[src/rtl/sc_level_progress_counter.sv]
// Frog-arrival counter and level sequencer that feeds the level state machine.
// Define SC_LEVEL_PROGRESS_ARRIVAL_FILTER_EN to qualify arrivals with a hold-time filter instead of a plain edge.
module sc_level_progress_counter #(
    parameter int TARGET        = 12,
    parameter int LEVEL_MAX     = 3,
    parameter int PAUSE_CYCLES  = 50_000_000,
    parameter int PAUSE_WIDTH   = 26,
    parameter int FILTER_CYCLES = 4
) (
    input  logic       SC_LEVEL_STATEMACHINE_CLOCK_50,
    input  logic       SC_LEVEL_STATEMACHINE_RESET_InHigh,
    input  logic       SC_LEVEL_PROGRESS_Start_In,
    input  logic       SC_LEVEL_PROGRESS_Arrival_In,
    input  logic       SC_LEVEL_PROGRESS_LevelFinished_In,
    output logic [2:0] SC_LEVEL_PROGRESS_CurrentLevel_Out,
    output logic [4:0] SC_LEVEL_PROGRESS_LvlProgressCount_Out,
    output logic       SC_LEVEL_PROGRESS_LevelUp_Out,
    output logic       SC_LEVEL_PROGRESS_Playing_Out
);

    typedef enum logic [1:0] {
        ST_IDLE     = 2'b00,
        ST_PLAY     = 2'b01,
        ST_ADVANCE  = 2'b10,
        ST_GAMEOVER = 2'b11
    } state_t;

    localparam logic [4:0]             TARGET_C     = 5'(TARGET);
    localparam logic [2:0]             LEVEL_END_C  = 3'(LEVEL_MAX + 1);
    localparam logic [PAUSE_WIDTH-1:0] PAUSE_LOAD_C = PAUSE_WIDTH'(PAUSE_CYCLES - 1);

    state_t                 state_q, state_d;
    logic [2:0]             level_q, level_d;
    logic [4:0]             count_q, count_d;
    logic                   level_up_q, level_up_d;
    logic [PAUSE_WIDTH-1:0] pause_q, pause_d;
    logic                   prev_start_q;
    logic                   start_evt_s;
    logic                   arr_evt_s;
    logic [2:0]             level_inc_s;

    assign start_evt_s = SC_LEVEL_PROGRESS_Start_In & ~prev_start_q;
    assign level_inc_s = level_q + 3'd1;

`ifdef SC_LEVEL_PROGRESS_ARRIVAL_FILTER_EN
    localparam int            FW           = $clog2(FILTER_CYCLES + 1);
    localparam logic [FW-1:0] FILTER_MAX_C = FW'(FILTER_CYCLES);
    localparam logic [FW-1:0] FILTER_HIT_C = FW'(FILTER_CYCLES - 1);

    logic [FW-1:0] filt_q, filt_d;

    // Saturating run-length of consecutive high Arrival_In clocks; fires once per hold.
    always_comb begin
        filt_d = filt_q;
        if (!SC_LEVEL_PROGRESS_Arrival_In) begin
            filt_d = {FW{1'b0}};
        end else if (filt_q != FILTER_MAX_C) begin
            filt_d = filt_q + FW'(1);
        end else begin
            filt_d = filt_q;
        end
    end

    assign arr_evt_s = SC_LEVEL_PROGRESS_Arrival_In & (filt_q == FILTER_HIT_C);

    // Filter counter register.
    always_ff @(posedge SC_LEVEL_STATEMACHINE_CLOCK_50 or posedge SC_LEVEL_STATEMACHINE_RESET_InHigh) begin
        if (SC_LEVEL_STATEMACHINE_RESET_InHigh) begin
            filt_q <= {FW{1'b0}};
        end else begin
            filt_q <= filt_d;
        end
    end
`else
    logic prev_arr_q;

    assign arr_evt_s = SC_LEVEL_PROGRESS_Arrival_In & ~prev_arr_q;

    // Previous arrival sample for rising-edge detection.
    always_ff @(posedge SC_LEVEL_STATEMACHINE_CLOCK_50 or posedge SC_LEVEL_STATEMACHINE_RESET_InHigh) begin
        if (SC_LEVEL_STATEMACHINE_RESET_InHigh) begin
            prev_arr_q <= 1'b0;
        end else begin
            prev_arr_q <= SC_LEVEL_PROGRESS_Arrival_In;
        end
    end
`endif

    // Next-state, level, progress count and pause countdown.
    always_comb begin
        state_d    = state_q;
        level_d    = level_q;
        count_d    = count_q;
        level_up_d = 1'b0;
        pause_d    = pause_q;
        case (state_q)
            ST_IDLE: begin
                level_d = 3'd0;
                count_d = 5'd0;
                if (start_evt_s) begin
                    level_d = 3'd1;
                    state_d = ST_PLAY;
                end else begin
                    state_d = ST_IDLE;
                end
            end
            ST_PLAY: begin
                // LevelFinished wins over a coincident arrival, which is dropped.
                if (SC_LEVEL_PROGRESS_LevelFinished_In) begin
                    state_d = ST_ADVANCE;
                    pause_d = PAUSE_LOAD_C;
                end else if (arr_evt_s && (count_q < TARGET_C)) begin
                    count_d = count_q + 5'd1;
                end else begin
                    count_d = count_q;
                end
            end
            ST_ADVANCE: begin
                if (pause_q == {PAUSE_WIDTH{1'b0}}) begin
                    level_d    = level_inc_s;
                    count_d    = 5'd0;
                    level_up_d = 1'b1;
                    if (level_inc_s >= LEVEL_END_C) begin
                        state_d = ST_GAMEOVER;
                    end else begin
                        state_d = ST_PLAY;
                    end
                end else begin
                    pause_d = pause_q - PAUSE_WIDTH'(1);
                end
            end
            ST_GAMEOVER: begin
                level_d = LEVEL_END_C;
                count_d = 5'd0;
            end
            default: begin
                state_d = ST_IDLE;
                level_d = 3'd0;
                count_d = 5'd0;
                pause_d = {PAUSE_WIDTH{1'b0}};
            end
        endcase
    end

    // State, output and start-edge registers.
    always_ff @(posedge SC_LEVEL_STATEMACHINE_CLOCK_50 or posedge SC_LEVEL_STATEMACHINE_RESET_InHigh) begin
        if (SC_LEVEL_STATEMACHINE_RESET_InHigh) begin
            state_q      <= ST_IDLE;
            level_q      <= 3'd0;
            count_q      <= 5'd0;
            level_up_q   <= 1'b0;
            pause_q      <= {PAUSE_WIDTH{1'b0}};
            prev_start_q <= 1'b0;
        end else begin
            state_q      <= state_d;
            level_q      <= level_d;
            count_q      <= count_d;
            level_up_q   <= level_up_d;
            pause_q      <= pause_d;
            prev_start_q <= SC_LEVEL_PROGRESS_Start_In;
        end
    end

    assign SC_LEVEL_PROGRESS_CurrentLevel_Out     = level_q;
    assign SC_LEVEL_PROGRESS_LvlProgressCount_Out = count_q;
    assign SC_LEVEL_PROGRESS_LevelUp_Out          = level_up_q;
    assign SC_LEVEL_PROGRESS_Playing_Out          = (state_q == ST_PLAY);

endmodule

[config.mk]
export PLATFORM = ihp-sg13g2
export DESIGN_NAME = sc_level_progress_counter
export DESIGN_NICKNAME = d
export VERILOG_FILES = /design/src/rtl/sc_level_progress_counter.sv
export SDC_FILE = /design/constraint.sdc
export NUM_CORES = 1
export LEC_CHECK = 0
export ABC_AREA = 1
export BUFFER_PORTS_ARGS = -buffer_cell sg13g2_buf_2
export CAP_MARGIN = 0
export CORE_MARGIN = 22
export CORE_UTILIZATION = 49
export DETAILED_ROUTE_END_ITERATION = 10
export GPL_TIMING_DRIVEN = 0
export PLACE_DENSITY = 0.69
export SYNTH_ARGS = -nofsm -noshare
export SYNTH_HDL_FRONTEND = slang
export SYNTH_SLANG_ARGS = --single-unit
[constraint.sdc]
create_clock -name SC_LEVEL_STATEMACHINE_CLOCK_50 -period 2.1 [get_ports SC_LEVEL_STATEMACHINE_CLOCK_50]
set_input_delay 0.42 -clock SC_LEVEL_STATEMACHINE_CLOCK_50 [delete_from_list [all_inputs] [get_ports SC_LEVEL_STATEMACHINE_CLOCK_50]]
set_output_delay 0.42 -clock SC_LEVEL_STATEMACHINE_CLOCK_50 [all_outputs]
set_load 0.01 [all_outputs]
[ihp-sg13g2_excerpts/config.mk]
# From ihp-sg13g2/config.mk (excerpt)
# A value set with ?= is a default, which the design's own settings replace.
export DONT_USE_CELLS += \
sg13g2_lgcp_1 \
sg13g2_sighold \
sg13g2_slgcp_1 \
sg13g2_dfrbp_2
export IO_PLACER_V ?= Metal2
export IO_PLACER_H ?= Metal3
export MIN_ROUTING_LAYER    ?= Metal2
export MAX_ROUTING_LAYER    ?= Metal5
[ihp-sg13g2_excerpts/tech.lef]
# From ihp-sg13g2/lef/sg13g2_tech.lef (excerpt)
LAYER Metal2
  TYPE ROUTING ;
  DIRECTION VERTICAL ;
  PITCH 0.48 ;
  WIDTH 0.20 ;
END Metal2
LAYER Metal3
  TYPE ROUTING ;
  DIRECTION HORIZONTAL ;
  PITCH 0.42 ;
  WIDTH 0.20 ;
END Metal3
LAYER Metal4
  TYPE ROUTING ;
  DIRECTION VERTICAL ;
  PITCH 0.48 ;
  WIDTH 0.20 ;
END Metal4
LAYER Metal5
  TYPE ROUTING ;
  DIRECTION HORIZONTAL ;
  PITCH 0.42 ;
  WIDTH 0.20 ;
END Metal5
# From ihp-sg13g2/lef/sg13g2_stdcell.lef (excerpt)
SITE CoreSite
  CLASS CORE ;
  SIZE 0.48 BY 3.78 ;
END CoreSite
[ihp-sg13g2_excerpts/setRC.tcl]
# From ihp-sg13g2/setRC.tcl (excerpt)
# kohm/um and pF/um, for estimates until the routed wires are extracted.
set_layer_rc -layer Metal2 -resistance 2.53519E-03 -capacitance 1.69121E-04
set_layer_rc -layer Metal3 -resistance 1.54329E-03 -capacitance 1.82832E-04
set_layer_rc -layer Metal4 -resistance 6.31424E-04 -capacitance 1.66454E-04
set_layer_rc -layer Metal5 -resistance 6.84051E-04 -capacitance 8.57431E-05
set_wire_rc -signal -resistance 2.07259E-03 -capacitance 1.73072E-04
set_wire_rc -clock -resistance 2.48603E-03 -capacitance 1.44812E-04
[ihp-sg13g2_excerpts/cells.lib]
/* An excerpt, not the whole library; the values are those that the flow read. It holds, for a
   selection of cell families, the type with the most instances after synthesis of the first run.
   Some cells of the worst setup path after layout of the first run are included. Delay tables are
   given for some arcs of that path, cut to the rows and columns near its slews and loads. Further
   tables are examples, with their first few index points only. Everything else is left out. */
/* ihp-sg13g2/lib/sg13g2_stdcell_typ_1p20V_25C.lib */
library (sg13g2_stdcell_typ_1p20V_25C) {
  delay_model : table_lookup;
  capacitive_load_unit (1,pf);
  leakage_power_unit : "1pW";
  time_unit : "1ns";
  voltage_unit : "1V";
  nom_temperature : 25;
  nom_voltage : 1.2;
  operating_conditions (sg13g2_stdcell_typ_1p20V_25C) {
    process : 1;
    temperature : 25;
    voltage : 1.2;
  }
  lu_table_template (TIMING_DELAY_7x7ds1) {
    variable_1 : input_net_transition;
    variable_2 : total_output_net_capacitance;
  }
  power_lut_template (passive_POWER_7x1ds1) {
    variable_1 : input_transition_time;
  }
  cell (sg13g2_buf_2) {
    area : 9.072;
    pin (X) {
      direction : "output";
      function : "A";
      timing () {
        related_pin : "A";
        timing_sense : positive_unate;
        timing_type : combinational;
        cell_rise (TIMING_DELAY_7x7ds1) {
          index_1 ("0.0186, 0.0966, 0.174");
          index_2 ("0.001, 0.0468");
          values ( \
            "0.0560683, 0.126202", \
            "0.0935084, 0.164723", \
            "0.117733, 0.190429" \
          );
        }
      }
    }
    pin (A) {
      direction : "input";
      capacitance : 0.00261926;
      rise_capacitance : 0.002663;
      fall_capacitance : 0.00257552;
    }
  }
  cell (sg13g2_dfrbpq_1) {
    area : 48.9888;
    cell_leakage_power : 510.516;
    pin (Q) {
      direction : "output";
      function : "IQ";
    }
    pin (CLK) {
      direction : "input";
      capacitance : 0.00276968;
      rise_capacitance : 0.00296935;
      fall_capacitance : 0.00253673;
      internal_power () {
        rise_power (passive_POWER_7x1ds1) {
          index_1 ("0.0186, 0.0966");
          values ( \
            "0.0110468, 0.0106605" \
          );
        }
      }
    }
    pin (D) {
      direction : "input";
      capacitance : 0.00141962;
      rise_capacitance : 0.00140953;
      fall_capacitance : 0.00142972;
    }
    pin (RESET_B) {
      direction : "input";
      capacitance : 0.00508666;
      rise_capacitance : 0.00509659;
      fall_capacitance : 0.00507838;
    }
    ff (IQ,IQN) {
      clear : "RESET_B'";
      clocked_on : "CLK";
      next_state : "D";
    }
  }
  cell (sg13g2_dfrbpq_2) {
    area : 50.8032;
    pin (Q) {
      direction : "output";
      function : "IQ";
      timing () {
        related_pin : "CLK";
        timing_sense : non_unate;
        timing_type : rising_edge;
        cell_fall (TIMING_DELAY_7x7ds1) {
          index_1 ("0.0186, 0.0966");
          index_2 ("0.001, 0.0468");
          values ( \
            "0.166796, 0.229169", \
            "0.204373, 0.266674" \
          );
        }
      }
    }
    pin (CLK) {
      direction : "input";
      capacitance : 0.00277906;
      rise_capacitance : 0.00297907;
      fall_capacitance : 0.00254571;
    }
    pin (D) {
      direction : "input";
      capacitance : 0.00142328;
      rise_capacitance : 0.00141333;
      fall_capacitance : 0.00143324;
    }
    pin (RESET_B) {
      direction : "input";
      capacitance : 0.00513072;
      rise_capacitance : 0.00514108;
      fall_capacitance : 0.00512209;
    }
    ff (IQ,IQN) {
      clear : "RESET_B'";
      clocked_on : "CLK";
      next_state : "D";
    }
  }
  cell (sg13g2_inv_1) {
    area : 5.4432;
    cell_leakage_power : 63.0032;
    pin (Y) {
      direction : "output";
      function : "!(A)";
    }
    pin (A) {
      direction : "input";
      capacitance : 0.00286745;
      rise_capacitance : 0.0029192;
      fall_capacitance : 0.00281571;
    }
  }
  cell (sg13g2_nand2_1) {
    area : 7.2576;
    cell_leakage_power : 81.2456;
    pin (Y) {
      direction : "output";
      function : "!(A*B)";
      timing () {
        related_pin : "B";
        timing_sense : negative_unate;
        timing_type : combinational;
        cell_rise (TIMING_DELAY_7x7ds1) {
          index_1 ("0.0186, 0.0966");
          index_2 ("0.001, 0.0234");
          values ( \
            "0.0264791, 0.090237", \
            "0.0522366, 0.133473" \
          );
        }
      }
    }
    pin (A) {
      direction : "input";
      capacitance : 0.00288593;
      rise_capacitance : 0.00292764;
      fall_capacitance : 0.00284422;
    }
    pin (B) {
      direction : "input";
      capacitance : 0.00297812;
      rise_capacitance : 0.00309603;
      fall_capacitance : 0.0028602;
    }
  }
  cell (sg13g2_nand2_2) {
    area : 10.8864;
    pin (Y) {
      direction : "output";
      function : "!(A*B)";
      timing () {
        related_pin : "A";
        timing_sense : negative_unate;
        timing_type : combinational;
        cell_rise (TIMING_DELAY_7x7ds1) {
          index_1 ("0.0186, 0.0966, 0.174");
          index_2 ("0.001, 0.0468");
          values ( \
            "0.0204448, 0.0866931", \
            "0.0389719, 0.129352", \
            "0.0479238, 0.162963" \
          );
        }
      }
    }
    pin (A) {
      direction : "input";
      capacitance : 0.00559162;
      rise_capacitance : 0.00568422;
      fall_capacitance : 0.00549903;
    }
    pin (B) {
      direction : "input";
      capacitance : 0.00571313;
      rise_capacitance : 0.00595231;
      fall_capacitance : 0.00547395;
    }
  }
  cell (sg13g2_nand3_1) {
    area : 9.072;
    pin (Y) {
      direction : "output";
      function : "!(A*B*C)";
      timing () {
        related_pin : "A";
        timing_sense : negative_unate;
        timing_type : combinational;
        cell_fall (TIMING_DELAY_7x7ds1) {
          index_1 ("0.0186, 0.0966, 0.174, 0.3294, 0.6408");
          index_2 ("0.001, 0.0234");
          values ( \
            "0.0439296, 0.180243", \
            "0.0694206, 0.217081", \
            "0.0856332, 0.252329", \
            "0.108146, 0.311207", \
            "0.140848, 0.401689" \
          );
        }
      }
    }
    pin (A) {
      direction : "input";
      capacitance : 0.00287977;
      rise_capacitance : 0.00291574;
      fall_capacitance : 0.0028438;
    }
    pin (B) {
      direction : "input";
      capacitance : 0.00300949;
      rise_capacitance : 0.00311491;
      fall_capacitance : 0.00290407;
    }
    pin (C) {
      direction : "input";
      capacitance : 0.00297917;
      rise_capacitance : 0.00310025;
      fall_capacitance : 0.00285809;
    }
  }
  cell (sg13g2_nor2_1) {
    area : 7.2576;
    cell_leakage_power : 82.9235;
    pin (Y) {
      direction : "output";
      function : "!(A+B)";
    }
    pin (A) {
      direction : "input";
      capacitance : 0.00304068;
      rise_capacitance : 0.00301218;
      fall_capacitance : 0.00306918;
    }
    pin (B) {
      direction : "input";
      capacitance : 0.00291906;
      rise_capacitance : 0.00299277;
      fall_capacitance : 0.00284534;
    }
  }
  cell (sg13g2_nor2_2) {
    area : 10.8864;
    pin (Y) {
      direction : "output";
      function : "!(A+B)";
      timing () {
        related_pin : "A";
        timing_sense : negative_unate;
        timing_type : combinational;
        cell_rise (TIMING_DELAY_7x7ds1) {
          index_1 ("0.0186, 0.0966, 0.174");
          index_2 ("0.001, 0.0234, 0.039");
          values ( \
            "0.0393946, 0.106203, 0.15156", \
            "0.0627281, 0.136898, 0.183051", \
            "0.0745904, 0.16073, 0.209575" \
          );
        }
      }
    }
    pin (A) {
      direction : "input";
      capacitance : 0.00580332;
      rise_capacitance : 0.0057576;
      fall_capacitance : 0.00584904;
    }
    pin (B) {
      direction : "input";
      capacitance : 0.00560432;
      rise_capacitance : 0.00575112;
      fall_capacitance : 0.00545751;
    }
  }
  cell (sg13g2_o21ai_1) {
    area : 9.072;
    cell_leakage_power : 126.64;
    pin (Y) {
      direction : "output";
      function : "!((A1+A2)*B1)";
    }
    pin (A1) {
      direction : "input";
      capacitance : 0.00337155;
      rise_capacitance : 0.00346418;
      fall_capacitance : 0.00327892;
    }
    pin (A2) {
      direction : "input";
      capacitance : 0.0033406;
      rise_capacitance : 0.00352754;
      fall_capacitance : 0.00315366;
    }
    pin (B1) {
      direction : "input";
      capacitance : 0.00320963;
      rise_capacitance : 0.00329962;
      fall_capacitance : 0.00311964;
    }
  }
}
### Use of the excerpt's cells after synthesis of the first run

Instances and area
* nand2_1: count 100, area of all instances 725.8 um^2
* nand3_1: count 47, area of all instances 426.4 um^2
* dfrbpq_1: count 39, area of all instances 1910.6 um^2
* inv_1: count 35, area of all instances 190.5 um^2
* nor2_1: count 18, area of all instances 130.6 um^2
* o21ai_1: count 12, area of all instances 108.9 um^2
* buf_2: count 3, area of all instances 27.2 um^2
* nand2_2: count 2, area of all instances 21.8 um^2
* nor2_2: count 1, area of all instances 10.9 um^2
* other types (12): count 40, area of all instances 422.8 um^2
* all cells: count 297, area of all instances 3975.4 um^2

### Cell delays on the worst setup path of the routed design of the first run

With extracted wires. A load is pins plus wire; the timer also models wire resistance, so a delay can differ from the table's value at that load.

* kind: reg2reg
* launch clock arrival: 0.2306 ns

Arc by arc
* dfrbpq_2: pins CLK->Q, edge in and out rise->fall, input wire delay 0.0000 ns, input slew 0.0424 ns, load 0.0155 pF, arc delay 0.1979 ns
* nor2_2: pins A->Y, edge in and out fall->rise, input wire delay 0.0002 ns, input slew 0.0367 ns, load 0.0109 pF, arc delay 0.0752 ns
* nand3_1: pins B->Y, edge in and out rise->fall, input wire delay 0.0001 ns, input slew 0.0637 ns, load 0.0134 pF, arc delay 0.1460 ns
* nor3_2: pins B->Y, edge in and out fall->rise, input wire delay 0.0001 ns, input slew 0.1318 ns, load 0.0084 pF, arc delay 0.1305 ns
* nand3_1: pins A->Y, edge in and out rise->fall, input wire delay 0.0001 ns, input slew 0.0968 ns, load 0.0130 pF, arc delay 0.1482 ns
* nor3_2: pins B->Y, edge in and out fall->rise, input wire delay 0.0002 ns, input slew 0.1337 ns, load 0.0059 pF, arc delay 0.1192 ns
* nand3_1: pins A->Y, edge in and out rise->fall, input wire delay 0.0001 ns, input slew 0.0835 ns, load 0.0112 pF, arc delay 0.1318 ns
* nor3_2: pins B->Y, edge in and out fall->rise, input wire delay 0.0001 ns, input slew 0.1192 ns, load 0.0126 pF, arc delay 0.1473 ns
* nand3_1: pins B->Y, edge in and out rise->fall, input wire delay 0.0002 ns, input slew 0.1183 ns, load 0.0118 pF, arc delay 0.1556 ns
* nand2_2: pins A->Y, edge in and out fall->rise, input wire delay 0.0001 ns, input slew 0.1247 ns, load 0.0179 pF, arc delay 0.0788 ns
* buf_1: pins A->X, edge in and out rise->rise, input wire delay 0.0000 ns, input slew 0.0659 ns, load 0.0035 pF, arc delay 0.0773 ns
* buf_2: pins A->X, edge in and out rise->rise, input wire delay 0.0000 ns, input slew 0.0260 ns, load 0.0138 pF, arc delay 0.0792 ns
* buf_1: pins A->X, edge in and out rise->rise, input wire delay 0.0000 ns, input slew 0.0387 ns, load 0.0423 pF, arc delay 0.1766 ns
* nand3_1: pins A->Y, edge in and out rise->fall, input wire delay 0.0003 ns, input slew 0.1772 ns, load 0.0044 pF, arc delay 0.1117 ns
* nand2_1: pins B->Y, edge in and out fall->rise, input wire delay 0.0000 ns, input slew 0.0851 ns, load 0.0018 pF, arc delay 0.0511 ns

* arrival time: 2.0589 ns
* data required time: 2.2128 ns
* setup slack: 0.1540 ns

==> results.tsv, run 1 <==
metric	value	unit
Worst Setup Start Kind	flop	
syn_area_per_cell	13.4	um2
Final ANT Viol Nets	0	
most frequent CP cell	nand3_1	
Leakage	226	nW
Ant. Diodes	0	
final hold violations	0	
post-synthesis cell count	297	
CTS tree	built	
CP Cell Sequence	nor2_2 > nand3_1 > nor3_2 > nand3_1 > nor3_2 > nand3_1 > nor3_2 > nand3_1 > nand2_2 > buf_1 > buf_2 > buf_1 > nand3_1 > nand2_1	
Post-Syn Area	3980	um2
tap cells	0	
Simple-Gate Fraction of Synth Area	37.9	%
via count	2030	
Yosys warning total	1	
main combinational cell family by area after synthesis	simple AND/OR/NAND/NOR gates	
gr ovfl total	0	
mux contribution to synthesized area	0	%
Max Freq	514	MHz
Seq/Total Area, Yosys	48.1	%
Synth area leaders	dfrbpq_1 48%, nand2_1 18%, nand3_1 11%	
Total GRT Usage	5.73	%
IO Port Bufs	14	
Rel. slew slack	86.5	%
synthesis-to-finish area growth	14.0	%
CP bufs+invs	3	
final setup vio count	0	
first drt pass iteration count	4	
maxcap violations	0	
post-synthesis xor/xnor area fraction	1.10	%
worst skew pair latency	230	ps
Final Cycle Share	92.7	%
Detailed Route Iter0 Violations	108	
Top delay family on crit path	simple AND/OR/NAND/NOR gates	
setup ws final	154	ps
pins over their fanout limit	0	
skew final	5.96	ps
Synth top area share	48.1	%
post-synthesis cell type count	21	
CP arrival	2060	ps
Data required, critical path	2210	ps
CP Class	flop to flop	
clk buf depth	2	
Final Wtd Congestion	0.473	
Die Height	134	um
number of global-route vias before repair	1955	
largest net degree at the start of global routing	9	
DR DRC count	0	
worst slew pin tran	338	ps
cell taking the most area after synthesis	dfrbpq_1	
Final Core Density	58.1	%
Max Slew Vio Count	0	
Compound-Gate Fraction of Synth Area	5.57	%
DR WL/cell	20.3	um
setup TNS	0	ps
CTS H-tree lvls	3	
Root Buffer	buf_4	
CTS buffer count	9	
final net count	355	
FF+latch count, synth	39	
RSZ-0062 raised after global routing	false	
vias per cell	5.82	
die area	18000	um2
initial antenna violation count	0	
PwrDens	605	nW/um2
Core Area	7800	um2
Final HPWL DP	5.17	mm
Placement Setup Slack	-294	ps
io pins	15	
FILL cells	432	
synthesized net count	302	
clk slew on worst S/H paths	40	ps
Crit Path Max Fanout	8	
CP Capture Type	flop	
share of cells above drive strength 1	11.7	%
Die W	134	um
hold crit path type	input port to flop	
placement row count	23	
crit path time final	1950	ps
routed wire length	7.10	mm
first-pass GRT wire length	11.5	mm
TritonCTS sink count	39	
CP max-delay cell	dfrbpq_2	
hold_ws	280	ps
Worst VDD drop	12.7	mV
critical path's largest stage delay	200	ps
Hold Buf Count CTS	0	
outcome	finished clean	
multi-input logic area	1770	um2
sequential cell area	1910	um2
initial core utilization	50.9	%
## metal layers
metal / wire length, um / global-route usage [%] / vias to the layer above
Metal5: 0 / 0 / -
Metal4: 260 / 0 / 0
Metal3: 3070 / 8.94 / 49
Metal2: 3770 / 14.7 / 894
Metal1: - / - / 1087
## cells in the mapped netlist
cell,instances
a21o_1,1
a21oi_1,11
buf_1,5
buf_2,3
buf_4,1
buf_8,1
dfrbpq_1,39
inv_1,35
nand2_1,100
nand2_2,2
nand2b_1,2
nand3_1,47
nand4_1,4
nor2_1,18
nor2_2,1
nor2b_1,2
nor3_1,7
nor3_2,3
o21ai_1,12
xnor2_1,2
xor2_1,1
## cell families (layout without fill, tap and decap cells)
kind of cell | count (synthesis) | count (layout)
compound gates | 24 | 24
xor+xnor | 3 | 3
buf+inv | 45 | 97
flops | 39 | 39
simple gates | 186 | 186
## repair_timing
item	CTS	global route
endpoints found under the setup margin	29	28
setup buffers	2	8
pin swaps	2	8
cloned	0	0
resized for setup	3	13
endpoints found under the hold margin	0	0
## report_power, final
part	switching [mW]	total, mW	internal (mW)
logic	0.527	0.910	0.382
registers	0.139	1.50	1.36
clock network	0.171	0.329	0.158
## flip-flops by register name, indices dropped and copies added (netlist names)
signal,count
SC_LEVEL_PROGRESS_CurrentLevel_Out,3
state_q,2
prev_start_q,1
SC_LEVEL_PROGRESS_LvlProgressCount_Out,5
pause_q,26
prev_arr_q,1
SC_LEVEL_PROGRESS_LevelUp_Out,1
## cell type report
cell class | instances | area share (%)
buffer | 10 | 2.88
clock buffer | 9 | 2.88
clock inverter | 1 | 0.120
inverter | 35 | 4.20
multi-input combinational | 213 | 39.1
sequential | 39 | 42.2
timing repair buffer | 42 | 8.57
## metrics by stage
step	power, mW	std cells	instance area [um2]
after floorplan	2.07	297	3980
after global placement	2.27	311	4100
after detailed placement	2.33	329	4230
after CTS	2.67	341	4390
after global routing	2.92	349	4530
final	2.74	349	4530
## layout by cell type (no fill, tap or decap)
master | Yosys | final
buf_2 | 3 | 16
buf_1 | 5 | 28
dfrbpq_2 | 0 | 2
xnor2_1 | 2 | 2
buf_8 | 1 | 6
nand2b_1 | 2 | 2
inv_1 | 35 | 36
o21ai_1 | 12 | 12
nor2b_1 | 2 | 2
nand4_1 | 4 | 4
buf_4 | 1 | 11
nor3_1 | 7 | 7
nor3_2 | 3 | 3
dfrbpq_1 | 39 | 37
nor2_1 | 18 | 18
a21oi_1 | 11 | 11
nand2_1 | 100 | 100
a21o_1 | 1 | 1
nand2_2 | 2 | 2
nand3_1 | 47 | 47
xor2_1 | 1 | 1
nor2_2 | 1 | 1
## worst paths after layout
path	endpoint	slack [ps]	depth (start not counted)	startpoint
max in group asynchronous	pause_q[5]	1090	5	SC_LEVEL_STATEMACHINE_RESET_InHigh
min in group asynchronous	pause_q[16]	560	3	SC_LEVEL_STATEMACHINE_RESET_InHigh
setup / recovery	pause_q[12]	150	14	pause_q[1]
setup reg to reg	pause_q[12]	150	14	pause_q[1]
hold reg to reg	SC_LEVEL_PROGRESS_LvlProgressCount_Out[4]	280	2	SC_LEVEL_PROGRESS_LvlProgressCount_Out[4]
hold / removal	prev_arr_q	280	1	SC_LEVEL_PROGRESS_Arrival_In
Note: power is estimated with default switching activity, not from simulation.
==> inputs of run 2 (changes only) <==
Settings changed: ABC_AREA 1 to default, PLACE_DENSITY 0.69 to 0.7, TNS_END_PERCENT from default to 1.
==> results.tsv, run 2 <==
metric	value	unit	change
Commonest cells post-synth	39 x dfrbpq_1, 30 x o21ai_1, 19 x inv_1		was 100 x nand2_1, 47 x nand3_1, 39 x dfrbpq_1
FF-to-FF path depth	8		was 14
Layout Cells excl Fill	258		was 349
via count	1673		was 2030
gr ovfl total	0		unchanged
hold crit path type	input port to flop		unchanged
placed cell areas	3930	um2	was 4230 um2
setup bufs post-CTS	0		was 2
CTS H-tree lvls	3		unchanged
initial antenna violation count	0		unchanged
crit path time final	1590	ps	was 1950 ps
Synth area leaders	dfrbpq_1 51%, o21ai_1 7.3%, mux2_1 3.9%		was dfrbpq_1 48%, nand2_1 18%, nand3_1 11%
post-synthesis cell type count	31		was 21
CTS tree	built		unchanged
worst skew pair latency	230	ps	about the same
Die Height	131	um	was 134 um
number of global-route vias before repair	1717		was 1955
crit path to	pause_q[20]		was pause_q[12]
die area	17200	um2	was 18000 um2
Ant. Diodes	0		unchanged
Synth top area share	51.4	%	was 48.1%
Inst Count DP	248		was 329
CP Class	flop to flop		unchanged
Worst VDD drop	3.36	mV	was 12.7 mV
Die W	131	um	was 134 um
final net count	264		was 355
final setup vio count	0		unchanged
hold_ws	285	ps	was 280 ps
first-pass GRT wire length	10.2	mm	was 11.5 mm
setup TNS	0	ps	unchanged
Seq/Total Area, Yosys	51.4	%	was 48.1%
Final Cycle Share	75.8	%	was 92.7%
CTS resizes	0		was 3
placement row count	22		was 23
Crit Path Max Fanout	8		unchanged
Detailed Route Iter0 Violations	92		was 108
syn_area_per_cell	16.7	um2	was 13.4 um2
TritonCTS sink count	39		unchanged
largest net degree at the start of global routing	9		unchanged
Max Slew Vio Count	0		unchanged
PwrDens	441	nW/um2	was 605 nW/um2
io pins	15		unchanged
IO Port Bufs	14		unchanged
clk slew on worst S/H paths	40	ps	about the same
critical hold path startpoint	SC_LEVEL_PROGRESS_Arrival_In		unchanged
routed wire length	6.30	mm	was 7.10 mm
DR WL/cell	24.4	um	was 20.3 um
first drt pass iteration count	4		unchanged
FF+latch count, synth	39		unchanged
post-synthesis cell count	222		was 297
Post-Syn Area	3710	um2	was 3980 um2
cell taking the most area after synthesis	dfrbpq_1		unchanged
Hold Buf Count CTS	0		unchanged
final hold violations	0		unchanged
Final ANT Viol Nets	0		unchanged
maxcap violations	0		unchanged
DR DRC count	0		unchanged
r2r startpoint	state_q[0]		was pause_q[1]
cell with the most instances after synthesis	dfrbpq_1		was nand2_1
CP arrival	1680	ps	was 2060 ps
skew final	6.02	ps	was 5.96 ps
flop2flop setup slack	510	ps	was 150 ps
Data required, critical path	2180	ps	was 2210 ps
max reg flops	26		unchanged
Final HPWL DP	4.59	mm	was 5.17 mm
Root Buffer	buf_4		unchanged
Rel. slew slack	82.9	%	was 86.5%
synthesis-to-finish area growth	9.43	%	was 14.0%
Placement Setup Slack	494	ps	was -294 ps
Final Wtd Congestion	0.476		was 0.473
most frequent cells in the layout	39 x dfrbpq_1, 30 x o21ai_1, 20 x inv_1		was 100 x nand2_1, 47 x nand3_1, 37 x dfrbpq_1
Worst Setup Start Kind	flop		unchanged
Setup crit start	state_q[0]		was pause_q[1]
synthesized net count	227		was 302
Yosys warning total	1		unchanged
worst slew pin tran	429	ps	was 338 ps
Core Area	7220	um2	was 7800 um2
CTS buffer count	9		unchanged
worst hold path depth	1		unchanged
Total GRT Usage	5.34	%	was 5.73%
Max Freq	628	MHz	was 514 MHz
most common cell after layout, fill and taps aside	dfrbpq_1		was nand2_1
CP Capture Type	flop		unchanged
RSZ-0062 raised after global routing	false		unchanged
most flop-heavy register	pause_q		unchanged
r2r endpoint	pause_q[20]		was pause_q[12]
initial core utilization	51.4	%	was 50.9%
share of cells above drive strength 1	12.4	%	was 11.7%
Leakage	217	nW	was 226 nW
final instance area	4060	um2	was 4530 um2
outcome	finished clean		unchanged
vias per cell	6.48		was 5.82
Synth Flop Type	dfrbpq_1		unchanged
clk buf depth	2		unchanged
setup ws final	508	ps	was 154 ps
tap cells	0		unchanged
pins over their fanout limit	0		unchanged
-- run 2: changes by cell type in the layout (fill, tap and decap cells not counted), moves of 5 or more --
cell / before / now
buf_8: 6 / 0
buf_1: 28 / 16
nor4_1: 0 / 9
nand3_1: 47 / 8
a22oi_1: 0 / 5
mux2_1: 0 / 8
nand2_1: 100 / 16
o21ai_1: 12 / 30
inv_1: 36 / 20
-- run 2: where the power goes --
group / switching, mW / internal [mW]
clock network: 0.160 / 0.158
registers: 0.0746 / 1.09
logic: 0.197 / 0.114
total: 0.432 / 1.36
-- run 2: cells by family after synthesis --
family | Yosys count | share of synthesized area [%]
AND/OR/NAND/NOR | 91 | 23.7
AO/OA/AOI/OAI | 51 | 13.6
flip-flops | 39 | 51.4
buffers and inverters | 26 | 4.59
multiplexers | 8 | 3.91
XOR/XNOR | 7 | 2.74
-- run 2: final cells by class --
| class | count | area (um2) |
|---|---|---|
| Inverter | 19 | 103 |
| Fill cell | 390 | 3160 |
| Clock buffer | 9 | 131 |
| Multi-Input combinational cell | 157 | 1630 |
| Timing Repair Buffer | 26 | 214 |
| Clock inverter | 1 | 5.44 |
| Buffer | 7 | 67.1 |
| Sequential cell | 39 | 1910 |
-- run 2: worst min-delay path by stage --
stage / end / slack, ps
4_1_cts: prev_start_q / 270
6_report: prev_arr_q / 290
2_1_floorplan: SC_LEVEL_PROGRESS_LevelUp_Out / 250
3_5_place_dp: SC_LEVEL_PROGRESS_LevelUp_Out / 280
5_1_grt: prev_arr_q / 260
3_3_place_gp: SC_LEVEL_PROGRESS_LevelUp_Out / 280
-- run 2: critical path, stage by stage, from the launching register on --
cell	delay, ps
dfrbpq_1	260
nand2b_1	150
inv_1	100
buf_1	190
and2_1	130
buf_1	190
nor2_2	90
buf_1	170
a221oi_1	170
-- run 2: per-layer routing --
| metal | vias up | track usage, % | wire length, um |
|---|---|---|---|
| Metal1 | 887 | - | - |
| Metal2 | 751 | 13.3 | 3290 |
| Metal3 | 35 | 8.47 | 2800 |
| Metal4 | 0 | 0.216 | 209 |
| Metal5 | - | 0 | 0 |
-- run 2: stage by stage --
step / power [mW] / util (%)
CTS: 1.81 / 56.3
floorplan: 1.38 / -
detailed placement: 1.49 / 54.4
global placement: 1.46 / 53.2
global route: 1.88 / 56.3
finish: 1.79 / 56.3
==> inputs of run 3 (changes only) <==
Settings changed: ABC_AREA from default to 1, PLACE_DENSITY 0.7 to 0.69.
Clock period 2.1 ns to 1.55 ns, I/O delays scaled along.
==> results.tsv, run 3 (synthesis results as in run 1) <==
metric	value	unit	change
initial core utilization	50.9	%	was 51.4%
CTS H-tree lvls	3		unchanged
TritonCTS sink count	39		unchanged
first drt pass iteration count	4		unchanged
most frequent CP cell	buf_1		unchanged
PwrDens	826	nW/um2	was 441 nW/um2
largest net degree at the start of global routing	9		unchanged
Worst Setup Start Kind	flop		unchanged
Final Cycle Share	120	%	was 75.8%
first-pass GRT wire length	13.4	mm	was 10.2 mm
DR DRC count	0		unchanged
Final ANT Viol Nets	0		unchanged
outcome	finished with violations		was finished clean
skew final	6.87	ps	was 6.02 ps
failing checks	negative setup slack		
pins over their fanout limit	0		unchanged
sequential share of power	49.0	%	was 64.9%
CTS tree	built		unchanged
Rel. slew slack	85.4	%	was 82.9%
most common cell after layout, fill and taps aside	nand2_1		was dfrbpq_1
Max Slew Vio Count	0		unchanged
Data required, critical path	1660	ps	was 2180 ps
Total GRT Usage	6.82	%	was 5.34%
Detailed Route Iter0 Violations	107		was 92
Clk network pwr share	10.5	%	was 17.8%
Leakage	208	nW	was 217 nW
initial antenna violation count	0		unchanged
synthesis-to-finish area growth	27.2	%	was 9.43%
crit path to	pause_q[22]		was pause_q[20]
Final HPWL DP	5.31	mm	was 4.59 mm
CP Cell Sequence	nor2_2 > buf_1 > buf_1 > buf_1 > buf_1 > buf_1 > nand4_1 > nor3_2 > nand4_1 > buf_1 > nor3_1 > nand4_1 > nand2_1 > nand3_1 > nand2_1 > nand2_1		was nand2b_1 > inv_1 > buf_1 > and2_1 > buf_1 > nor2_2 > buf_1 > a221oi_1
critical path's largest stage delay	190	ps	was 260 ps
Die Height	134	um	was 131 um
final setup vio count	35		was 0
Internal Pwr Total	2.90	mW	was 1.36 mW
CP arrival	1970	ps	was 1680 ps
Die W	134	um	was 131 um
CP Capture Type	flop		unchanged
DR WL/cell	21.7	um	was 24.4 um
tap cells	0		unchanged
Worst VDD drop	7.25	mV	was 3.36 mV
Final Wtd Congestion	0.473		was 0.476
Ant. Diodes	0		unchanged
fraction of power consumed by combinational cells	40.4	%	was 17.3%
routed wire length	8.33	mm	was 6.30 mm
number of global-route vias before repair	2213		was 1717
hold_ws	178	ps	was 285 ps
final net count	389		was 264
placement row count	23		was 22
IO Port Bufs	14		unchanged
worst skew pair latency	230	ps	about the same
r2r endpoint	pause_q[22]		was pause_q[20]
Top delay family on crit path	simple AND/OR/NAND/NOR gates		was buffers and inverters
CTS buffer count	9		unchanged
flop2flop setup slack	-310	ps	was 510 ps
WP depth	16		was 8
max reg flops	26		unchanged
most frequent cells in the layout	93 x nand2_1, 59 x buf_1, 47 x nand3_1		was 39 x dfrbpq_1, 30 x o21ai_1, 20 x inv_1
r2r startpoint	pause_q[0]		was state_q[0]
CP Class	flop to flop		unchanged
final hold violations	0		unchanged
hold crit path type	input port to flop		unchanged
switching pwr	1.27	mW	was 0.432 mW
crit path time final	1860	ps	was 1590 ps
Hold Buf Count CTS	0		unchanged
CP max-delay cell	dfrbpq_2		was dfrbpq_1
Root Buffer	buf_4		unchanged
io pins	15		unchanged
vias per cell	5.95		was 6.48
RSZ-0062 raised after global routing	true		was false
via count	2277		was 1673
die area	18000	um2	was 17200 um2
Crit Path Max Fanout	7		was 8
FILL cells	384		was 390
worst hold path depth	1		unchanged
maxcap violations	0		unchanged
Max Freq	537	MHz	was 628 MHz
share of cells above drive strength 1	14.6	%	was 12.4%
Power Total	4.18	mW	was 1.79 mW
Core Area	7800	um2	was 7220 um2
setup ws final	-313	ps	was 508 ps
clk buf depth	2		unchanged
Sw Ratio	30.5	%	was 24.1%
worst slew pin tran	365	ps	was 429 ps
gr ovfl total	0		unchanged
Placement Setup Slack	-847	ps	was 494 ps
clk slew on worst S/H paths	40	ps	about the same
Setup crit start	pause_q[0]		was state_q[0]
most flop-heavy register	pause_q		unchanged
CP bufs+invs	6		was 4
FF-to-FF path depth	16		was 8
-- run 3: cell count changes in the layout (fill, tap and decap cells not counted), moves of 5 or more --
cell,previous run,this run
nor4_1,9,0
nand2_1,16,93
buf_1,16,59
mux2_1,8,0
buf_8,0,5
o21ai_1,30,12
nand3_1,8,47
buf_16,0,7
nand2_2,0,9
inv_1,20,35
a22oi_1,5,0
-- run 3: worst min path at each step --
| stage | from | endpoint |
|---|---|---|
| 3_5_place_dp | SC_LEVEL_PROGRESS_LvlProgressCount_Out[4] | SC_LEVEL_PROGRESS_LvlProgressCount_Out[4] |
| 4_1_cts | SC_LEVEL_PROGRESS_Start_In | prev_start_q |
| 5_1_grt | SC_LEVEL_PROGRESS_Start_In | prev_start_q |
| 2_1_floorplan | pause_q[25] | pause_q[25] |
| 3_3_place_gp | SC_LEVEL_PROGRESS_LvlProgressCount_Out[4] | SC_LEVEL_PROGRESS_LvlProgressCount_Out[4] |
| 6_report | SC_LEVEL_PROGRESS_Start_In | prev_start_q |
-- run 3: through the flow --
step / TNS, ps / utilization [%] / cells / area, um2
6_report: -8680 / 64.8 / 383 / 5050
2_1_floorplan: -2420 / - / 297 / 3980
4_1_cts: -7770 / 64.2 / 382 / 5010
3_5_place_dp: -24150 / 54.2 / 329 / 4230
3_3_place_gp: -13730 / 52.6 / 311 / 4100
5_1_grt: -15560 / 64.8 / 383 / 5050
-- run 3: layout make-up --
cell class | instances | area [um2] | area share (%)
Timing Repair Buffer | 76 | 780 | 15.4
Clock inverter | 1 | 5.44 | 0.108
Clock buffer | 9 | 131 | 2.58
Sequential cell | 39 | 1920 | 37.9
Buffer | 10 | 220 | 4.34
Inverter | 35 | 192 | 3.80
Multi-Input combinational cell | 213 | 1810 | 35.8
-- run 3: power groups by stage --
stage | Sequential (mW) | Combinational, mW | Clock, mW
detailed placement | 2.05 | 1.12 | 0
CTS | 2.03 | 1.60 | 0.453
finish | 2.05 | 1.69 | 0.440
global placement | 2.04 | 1.04 | 0
global route | 2.07 | 1.86 | 0.489
floorplan | 2.01 | 0.790 | 0
-- run 3: per-layer routing --
metal / part of all wire [%] / GRT usage, % / wire (um)
Metal4: 5.6 / 0.504 / 464
Metal5: 0 / 0 / 0
Metal2: 53 / 18.2 / 4410
Metal3: 41 / 9.76 / 3450
-- run 3: repair_timing --
item / 4_1_cts / 5_1_grt
resized for setup: 40 / 7
setup buffers: 50 / 3
pin swaps: 29 / 11
endpoints found under the hold margin: 0 / 0
endpoints found under the setup margin: 37 / 37
-- run 3: worst register-to-register path: stages (launching register included) --
cell      delay [ps]
dfrbpq_2         190
nor2_2            70
buf_1             80
buf_1             60
buf_1             60
buf_1             60
buf_1             90
nand4_1          190
nor3_2           170
nand4_1          120
buf_1            160
nor3_1           110
nand4_1          150
nand2_1           60
nand3_1           70
nand2_1           50
nand2_1           50
